<file path="src/rtl/alu_cmd_sequencer_pkg.sv">
// Shared definitions for the ALU command sequencer: opcodes, FSM encoding,
// response flag bit positions and the carry-update selection helper.
package alu_cmd_sequencer_pkg;

   localparam logic [3:0] OP_ADD       = 4'd1;
   localparam logic [3:0] OP_ADD_CARRY = 4'd2;
   localparam logic [3:0] OP_SUB       = 4'd3;
   localparam logic [3:0] OP_INC       = 4'd4;
   localparam logic [3:0] OP_DEC       = 4'd5;
   localparam logic [3:0] OP_AND       = 4'd6;
   localparam logic [3:0] OP_NOT       = 4'd7;
   localparam logic [3:0] OP_ROL       = 4'd8;
   localparam logic [3:0] OP_ROR       = 4'd9;

   localparam logic [1:0] ST_IDLE = 2'd0;
   localparam logic [1:0] ST_EXEC = 2'd1;
   localparam logic [1:0] ST_RESP = 2'd2;

   localparam int FLG_CARRY   = 0;
   localparam int FLG_BORROW  = 1;
   localparam int FLG_ZERO    = 2;
   localparam int FLG_PARITY  = 3;
   localparam int FLG_INVALID = 4;
   localparam int NUM_FLAGS   = 5;

   // Additive ops latch carry-out, subtractive ops latch borrow, others keep the flag.
   function automatic logic next_carry(input logic [3:0] op, input logic cur,
                                       input logic carry_out, input logic borrow);
      logic r;
      case (op)
         OP_ADD, OP_ADD_CARRY, OP_INC: r = carry_out;
         OP_SUB, OP_DEC:               r = borrow;
         default:                      r = cur;
      endcase
      return r;
   endfunction

endpackage

</file>
<file path="src/rtl/alu_cmd_sequencer.sv">
// Sequences single commands through an external combinational ALU:
// accept (IDLE) -> one-cycle evaluate (EXEC) -> hold response (RESP).
module alu_cmd_sequencer
   import alu_cmd_sequencer_pkg::*;
#(
   parameter int BUS_WIDTH = 8,
   parameter int CNT_WIDTH = 16
) (
   input  logic                 clk,
   input  logic                 rst_n,
   input  logic                 cmd_valid,
   output logic                 cmd_ready,
   input  logic [3:0]           cmd_opcode,
   input  logic [BUS_WIDTH-1:0] cmd_a,
   input  logic [BUS_WIDTH-1:0] cmd_b,
   input  logic                 cmd_use_acc,
   input  logic                 cmd_clr_carry,
   output logic [BUS_WIDTH-1:0] alu_a,
   output logic [BUS_WIDTH-1:0] alu_b,
   output logic [3:0]           alu_opcode,
   output logic                 alu_carry_in,
   input  logic [BUS_WIDTH-1:0] alu_y,
   input  logic                 alu_carry_out,
   input  logic                 alu_borrow,
   input  logic                 alu_zero,
   input  logic                 alu_parity,
   input  logic                 alu_invalid_op,
   output logic                 rsp_valid,
   input  logic                 rsp_ready,
   output logic [BUS_WIDTH-1:0] rsp_y,
   output logic [NUM_FLAGS-1:0] rsp_flags,
   output logic [BUS_WIDTH-1:0] acc,
   output logic                 carry_flag,
   output logic [CNT_WIDTH-1:0] op_count,
   output logic [7:0]           err_count
);

   logic [1:0]           state_q, state_d;
   logic [BUS_WIDTH-1:0] alu_a_q, alu_a_d, alu_b_q, alu_b_d;
   logic [3:0]           alu_op_q, alu_op_d;
   logic [BUS_WIDTH-1:0] acc_q, acc_d, rsp_y_q, rsp_y_d;
   logic                 carry_q, carry_d;
   logic [NUM_FLAGS-1:0] rsp_flags_q, rsp_flags_d, alu_flags_s;
   logic [CNT_WIDTH-1:0] op_count_q, op_count_d;
   logic [7:0]           err_count_q, err_count_d;
   logic                 cmd_ready_q, cmd_ready_d, rsp_valid_q, rsp_valid_d;

   // Pack the ALU status inputs into response flag order.
   always_comb begin
      alu_flags_s               = '0;
      alu_flags_s[FLG_CARRY]   = alu_carry_out;
      alu_flags_s[FLG_BORROW]  = alu_borrow;
      alu_flags_s[FLG_ZERO]    = alu_zero;
      alu_flags_s[FLG_PARITY]  = alu_parity;
      alu_flags_s[FLG_INVALID] = alu_invalid_op;
   end

   // Next-state and datapath updates for the three-phase command sequence.
   always_comb begin
      state_d     = state_q;
      alu_a_d     = alu_a_q;
      alu_b_d     = alu_b_q;
      alu_op_d    = alu_op_q;
      acc_d       = acc_q;
      carry_d     = carry_q;
      rsp_y_d     = rsp_y_q;
      rsp_flags_d = rsp_flags_q;
      op_count_d  = op_count_q;
      err_count_d = err_count_q;
      case (state_q)
         ST_IDLE: begin
            if (cmd_valid && cmd_ready_q) begin
               alu_op_d = cmd_opcode;
               alu_a_d  = cmd_use_acc ? acc_q : cmd_a;
               alu_b_d  = cmd_b;
               carry_d  = cmd_clr_carry ? 1'b0 : carry_q;
               state_d  = ST_EXEC;
            end else begin
               state_d = ST_IDLE;
            end
         end
         ST_EXEC: begin
            rsp_y_d     = alu_y;
            rsp_flags_d = alu_flags_s;
            if (!alu_invalid_op) begin
               acc_d   = alu_y;
               carry_d = next_carry(alu_op_q, carry_q, alu_carry_out, alu_borrow);
            end else if (err_count_q != 8'd255) begin
               err_count_d = err_count_q + 8'd1;
            end else begin
               err_count_d = err_count_q;
            end
            state_d = ST_RESP;
         end
         ST_RESP: begin
            if (rsp_ready) begin
               op_count_d = op_count_q + {{(CNT_WIDTH-1){1'b0}}, 1'b1};
               state_d    = ST_IDLE;
            end else begin
               state_d = ST_RESP;
            end
         end
         default: state_d = ST_IDLE;
      endcase
      // Handshake outputs are registered from the next state so they align with it.
      cmd_ready_d = (state_d == ST_IDLE);
      rsp_valid_d = (state_d == ST_RESP);
   end

   // State and output registers; reset drops any in-flight command.
   always_ff @(posedge clk or negedge rst_n) begin
      if (!rst_n) begin
         state_q     <= ST_IDLE;
         alu_a_q     <= '0;
         alu_b_q     <= '0;
         alu_op_q    <= 4'd0;
         acc_q       <= '0;
         carry_q     <= 1'b0;
         rsp_y_q     <= '0;
         rsp_flags_q <= '0;
         op_count_q  <= '0;
         err_count_q <= 8'd0;
         cmd_ready_q <= 1'b0;
         rsp_valid_q <= 1'b0;
      end else begin
         state_q     <= state_d;
         alu_a_q     <= alu_a_d;
         alu_b_q     <= alu_b_d;
         alu_op_q    <= alu_op_d;
         acc_q       <= acc_d;
         carry_q     <= carry_d;
         rsp_y_q     <= rsp_y_d;
         rsp_flags_q <= rsp_flags_d;
         op_count_q  <= op_count_d;
         err_count_q <= err_count_d;
         cmd_ready_q <= cmd_ready_d;
         rsp_valid_q <= rsp_valid_d;
      end
   end

   assign cmd_ready    = cmd_ready_q;
   assign rsp_valid    = rsp_valid_q;
   assign alu_a        = alu_a_q;
   assign alu_b        = alu_b_q;
   assign alu_opcode   = alu_op_q;
   assign alu_carry_in = carry_q;
   assign rsp_y        = rsp_y_q;
   assign rsp_flags    = rsp_flags_q;
   assign acc          = acc_q;
   assign carry_flag   = carry_q;
   assign op_count     = op_count_q;
   assign err_count    = err_count_q;

endmodule

</file>
<file path="config.mk">
export PLATFORM = asap7
export DESIGN_NAME = alu_cmd_sequencer
export DESIGN_NICKNAME = d
export VERILOG_FILES = /design/src/rtl/alu_cmd_sequencer_pkg.sv /design/src/rtl/alu_cmd_sequencer.sv
export SDC_FILE = /design/constraint.sdc
export NUM_CORES = 1
export LEC_CHECK = 0
export BUFFER_PORTS_ARGS = -buffer_cell BUFx4_ASAP7_75t_R
export CORE_UTILIZATION = 48
export CORNER = TC
export DETAILED_ROUTE_END_ITERATION = 6
export GPL_TIMING_DRIVEN = 1
export HOLD_SLACK_MARGIN = 2.0
export PLACE_DENSITY = 0.78
export SETUP_SLACK_MARGIN = 30.0
export SYNTH_ARGS = -nofsm -noshare
export SYNTH_HDL_FRONTEND = slang
export SYNTH_SLANG_ARGS = --single-unit
</file>
<file path="constraint.sdc">
# times in ps, capacitances in fF
create_clock -name clk -period 314 [get_ports clk]
set_input_delay 47.1 -clock clk [delete_from_list [all_inputs] [get_ports clk]]
set_output_delay 47.1 -clock clk [all_outputs]
set_load 1 [all_outputs]
</file>
==> results of run 1 <==
## cell families after synthesis
kind of cell | Yosys count
simple gates | 95
buf+inv | 86
flops | 69
compound gates | 59
xor+xnor | 18
other cells | 1
## power by group
part	internal [W]	leakage (nW)	total, W	switching [W]
sequential	0.000414	12.2	0.000491	0.0000766
clock	0.0000795	1.88	0.000168	0.0000881
combinational	0.000368	32.8	0.000627	0.000259
total	0.000861	47.0	0.00128	0.000424
## layer usage
layer,routed length (um),GRT usage
M3,458,0.168
M4,95,0.0282
M6,0,0
M2,338,0.185
M7,0,0
M5,82,0.0453
## synthesized netlist by cell type
| master | instances |
|---|---|
| INVx1 | 73 |
| DFFASRHQNx1 | 69 |
| AO21x1 | 39 |
| NOR2x1 | 21 |
| AND2x2 | 16 |
| XNOR2x2 | 16 |
| AND3x1 | 15 |
| BUFx2 | 13 |
| NAND2x1 | 12 |
| OA21x2 | 12 |
| OR3x1 | 12 |
| OR4x1 | 9 |
| OAI21x1 | 5 |
| OR5x1 | 5 |
| OR2x2 | 2 |
| AND4x1 | 1 |
| AND5x1 | 1 |
| AOI211x1 | 1 |
| AOI21x1 | 1 |
| NAND3x1 | 1 |
| OAI22x1 | 1 |
| TIEHIx1 | 1 |
| XNOR2x1 | 1 |
| XOR2x2 | 1 |
## final cells by class
class                      count  area [um^2]  area share
timing repair buffer         128         12.8       0.193
inverter                      73         3.22      0.0487
tap                           72         2.10      0.0317
multi-input combinational    172         17.3       0.261
sequential                    69         26.2       0.395
clock inverter                 2        0.160     0.00242
tie                           69         3.02      0.0456
clock buffer                  14         1.46      0.0220
## worst max-delay path, stage by stage, from the launching register on
cell and delay (ps):
DFFASRHQNx1 67, BUFx3 24, OR5x1 45, OR4x1 53, OR5x1 53, XNOR2x2 31
## repair_timing
item                       in CTS  in global routing
hold endpoints to repair        0                  2
resized for setup               1                  0
hold buffers                    0                  2
setup endpoints to repair      14                  3
pin swaps                       4                  3
setup buffers                   4                  0
## flip-flops by register name (all words and copies together) (netlist names), 4 cells and up
name	count
alu_b	8
rsp_flags	5
rsp_y	8
alu_a	8
alu_opcode	4
acc	8
op_count	16
err_count	8
## metrics by stage
step,utilization,total power (W)
finish,0.689,0.00128
global route,0.689,0.00133
CTS,0.687,0.00129
detailed placement,0.667,0.00112
global placement,0.667,0.00111
floorplan,-,0.000850
## final timing paths
| kind | startpoint | to | slack (ps) | cells past startpoint |
|---|---|---|---|---|
| hold reg to reg | rsp_flags[4] | rsp_flags[4] | 57 | 1 |
| max in group asynchronous | rst_n | alu_a[6] | 241 | 2 |
| setup reg to reg | op_count[1] | op_count[14] | 25 | 5 |
| min in group asynchronous | rst_n | err_count[0] | 21 | 2 |
| hold / removal | alu_y[3] | acc[3] | 9 | 2 |
| setup / recovery | op_count[1] | op_count[14] | 25 | 5 |
## layout by cell type (no fill, tap or decap)
master,Yosys,final
AND2x2,16,16
AND3x1,15,15
AND4x1,1,1
AND5x1,1,1
AO21x1,39,39
AOI211x1,1,1
AOI21x1,1,1
BUFx10,0,1
BUFx2,13,12
BUFx3,0,18
BUFx4,0,107
BUFx6f,0,1
BUFx8,0,3
DFFASRHQNx1,69,69
INVx1,73,71
INVx2,0,2
INVx3,0,1
INVx4,0,1
NAND2x1,12,12
NAND3x1,1,1
NOR2x1,21,21
OA21x2,12,12
OAI21x1,5,5
OAI22x1,1,1
OR2x2,2,2
OR3x1,12,12
OR4x1,9,9
OR5x1,5,5
TIEHIx1,1,69
XNOR2x1,1,1
XNOR2x2,16,16
XOR2x2,1,1
==> metrics, run 1 <==
DRC viols 0; Synth Cell Area 47.6 um^2; Die ar. 143 um^2; CTS tree built; most area-hungry cell type in the Yosys netlist DFFASRHQNx1; Setup Slack @ Placement 17.1 ps; ratio of final minimum period to clock period 0.921; syn avg cell area 0.145 um^2; Die Width 12.0 um; crit path capture type flip-flop; Worst-Margin Slew 167 ps; remaining global-route overflow 0; htree depth 3; arrival time worst endpoint 335 ps; Slew Limit Fails 0; Initial Util 0.496; Iter 0 DRT Violations 80; Cell Pwr Density 19,400 nW/um^2; Worst setup SP type flip-flop; synthesis-to-layout area growth 39.0%; final worst slack 24.7 ps; die height 12.0 um; Max-Cap Viols 0; Post-Route Setup TNS 0 ps; routed length per placed instance 1.63 um; top cell type's share of synthesized area 0.549; post-route ant nets 0; fin cells 599; CP max FO 5; post-synthesis sequential area ratio 0.549; main combinational cell family by area after synthesis simple AND/OR/NAND/NOR gates; CP Data Required Time 360 ps; global-route wire length before repair 1560 um; Filler Cell Count 539; DP Cell Count 577; hpwl dp 764 um; Routability Congestion 0.537; fraction of the mapped netlist area in compound gates 0.119; num ports 108; WHS 9.28 ps; # diodes 0; number of global-route vias before repair 3,456; Hold WC Path Type input pin to flip-flop; Pleak 47.0 nW; Cells after Synth 328; Final Setup Violations 0; DR vias/cell 5.86; clock buffer count from CTS 9; Post-DP Area 64.0 um^2; RSZ-0062 raised after global routing yes; Post-Route WL 974 um; Reg clk slew, reported paths 33 ps; Core ar. 96.1 um^2; Pre-Repair DR Iteration Count 4; synth warn 1; Row Count 36; Adder-Cell Fraction of Synth Area 0; clock sink total 69; final hold viol count 0; Root Buffer Master BUFx2; design area 66.2 um^2; Nets 561; Crit Path Class flip-flop to flip-flop; Relative slew margins 0.478; Worst-Skew Late Latency 63 ps; Longest Clk Path Bufs 2; status finished clean; Synth Register Bits 69; GRT Total Usage 0.0859; Yosys cell types 24; Peak VDD IR 6.63 mV; largest net degree at the start of global routing 70; fraction of layout cells with a size suffix above 1 0.366; xor/xnor share of the synthesized area 0.0609; post-synthesis simple-gate area fraction 0.183; DR vias 3,512; ranking of synthesized cells by area DFFASRHQNx1 (55%), AO21x1 (7.2%), INVx1 (6.7%); min Tclk post-route 289 ps; Port Buffers 107; Clock Skews 6.31 ps; Max Freq 3460 MHz
No activity file was read; power rests on OpenSTA's default activity.
==> inputs of run 2 (changes only) <==
PLACE_DENSITY = 0.75   (was 0.78)
clock period = 310 ps   (was 314 ps; I/O delays follow)
==> run 2 against run 1 <==
Effect of this change: worst hold slack worse by 7.4 ps; clock skew fell by 0.35 ps; wire length grew 1.1%; highest routed layer unchanged; total power increased by 2.5%; critical path depth unchanged; via count rose by 0.40%; setup slack worse by 3.4 ps; design area up 0.55%; register-to-register slack got worse by 3 ps; clock power grew 6%; die area unchanged.
==> metrics, run 2 (synthesis gave the netlist of run 1 again) <==
status finished clean; cell chain of the critical path BUFx3 -> OR5x1 -> OR4x1 -> OR5x1 -> XNOR2x2; post-route ant nets 0 (unchanged); Slew Limit Fails 0 (unchanged); Peak VDD IR 6.21 mV (-6.4%); DRC viols 0 (unchanged); CTS tree built; Filler Cell Count 537 (-0.37%); DR vias/cell 5.87 (about the same); CP Data Required Time 357 ps (-3 ps); Die ar. 143 um^2 (unchanged); Multi-input gate area 17.3 um^2 (+0.42%); Clock Skews 5.96 ps (-0.350 ps); Worst-Margin Slew 174 ps (+6.94 ps); crit path capture type flip-flop; remaining global-route overflow 0 (unchanged); Row Count 36 (unchanged); Iter 0 DRT Violations 106 (+33%); CP max stage delay 67 ps (about the same); GRT busiest layer M2; Crit Path Class flip-flop to flip-flop; Final Setup Violations 0 (unchanged); # diodes 0 (unchanged); number of global-route vias before repair 3,473 (+0.49%); routing usage on M3 0.170 (+0.00220); register area 26.2 um^2 (unchanged); CP max FO 3 (-2); WHS 1.88 ps (-7.39 ps); min Tclk post-route 289 ps (-0.641 ps); num ports 108 (unchanged); DR vias 3,526 (+0.40%); Core ar. 96.1 um^2 (unchanged); most frequent CP cell OR5x1; ratio of final minimum period to clock period 0.931 (+0.00982); routed length per placed instance 1.64 um (+0.79%); Pleak 47.7 nW (+1.6%); grt M2 use 0.192 (+0.00735); Initial Util 0.496 (unchanged); GRT M4 Usage 0.0360 (+0.00777); max FFs per register 16 (unchanged); Longest Clk Path Bufs 2 (unchanged); global-route wire length before repair 1590 um (+2.1%); most frequent cells in the layout BUFx4 (107), INVx1 (71), DFFASRHQNx1 (69), TIEHIx1 (69), AO21x1 (39); Nets 563 (+0.36%); leading cell type in the layout, fill and taps excluded BUFx4; Max Freq 3460 MHz (+0.22%); die height 12.0 um (unchanged); clock sink total 69 (unchanged); clock buffer count from CTS 9 (unchanged); Worst-Skew Late Latency 62 ps (about the same); Cell Pwr Density 19,800 nW/um^2 (+2.0%); hold-fix buffer count after cts 0 (unchanged); Hold WC Path Type input pin to asynchronous set/reset pin; Routability Congestion 0.528 (-1.8%); largest net degree at the start of global routing 70 (unchanged); GRT Total Usage 0.0876 (+0.00168); design area 66.5 um^2 (+0.55%); Post-DP Area 64.2 um^2 (+0.32%); Worst setup SP type flip-flop; slowest CP cell DFFASRHQNx1; Max-Cap Viols 0 (unchanged); fraction of layout cells with a size suffix above 1 0.372 (+0.00618); hpwl dp 772 um (+1.0%); power after layout 0.00132 W (+2.5%); Reg clk slew, reported paths 34 ps (about the same); Root Buffer Master BUFx2; RSZ-0062 raised after global routing yes; Pre-Repair DR Iteration Count 4 (unchanged); Relative slew margins 0.456 (-0.0217); Post-Route Setup TNS 0 ps (unchanged); arrival time worst endpoint 335 ps (about the same); final hold viol count 0 (unchanged); synthesis-to-layout area growth 39.8%; Post-Route Utilization 0.693 (+0.00379); Post-Route WL 985 um (+1.1%); Port Buffers 107 (unchanged); Die Width 12.0 um (unchanged); htree depth 3 (unchanged)
## run 2: worst paths after layout
path | from | end | slack [ps] | cells past startpoint
max | op_count[1] | op_count[14] | 21 | 5
min | rst_n | err_count[0] | 2 | 1
max reg2reg | op_count[1] | op_count[14] | 21 | 5
min reg2reg | rsp_flags[4] | rsp_flags[4] | 55 | 1
max in group asynchronous | rst_n | alu_a[6] | 254 | 1
min in group clk | alu_y[3] | acc[3] | 8 | 2
## run 2: final cells by class
cell class	instances	area share
Sequential cell	69	0.393
Multi-Input combinational cell	172	0.261
Timing Repair Buffer	130	0.195
Inverter	73	0.0484
Tie cell	69	0.0454
Tap cell	72	0.0316
Clock buffer	14	0.0234
Clock inverter	2	0.00219
## run 2: power breakdown
group          internal (W)  switching (W)  leakage (nW)  total [W]
clock             0.0000879      0.0000899          2.03   0.000178
combinational      0.000377       0.000266          33.5   0.000643
sequential         0.000419      0.0000772          12.2   0.000496
## run 2: per-layer routing
metal,wire length [um],vias to the layer above,share of wire
M7,0,-,0
M3,457,268,0.46
M6,0,0,0
M2,332,1833,0.34
M5,68,0,0.069
M1,-,1349,-
M4,127,76,0.13
## run 2: worst max-delay path: cells and delay by family (launching register included)
family	cells	cell delay (ps)
buffers and inverters	1	26
XOR/XNOR	1	31
AND/OR/NAND/NOR	3	149
flip-flops	1	67
## run 2: repair_timing
item | 4_1_cts | 5_1_grt
gates cloned | 0 | 0
pin swaps | 5 | 4
hold endpoints to repair | 0 | 0
endpoints found under the setup margin | 14 | 9
setup buffers | 4 | 1
resized for setup | 1 | 4
## run 2: stage by stage
step | cells | setup slack, ps
after floorplan | 396 | -8.66
after global placement | 580 | 16.6
after detailed placement | 580 | 14.8
after CTS | 600 | 20.5
after global routing | 601 | 14.9
final | 601 | 21.3
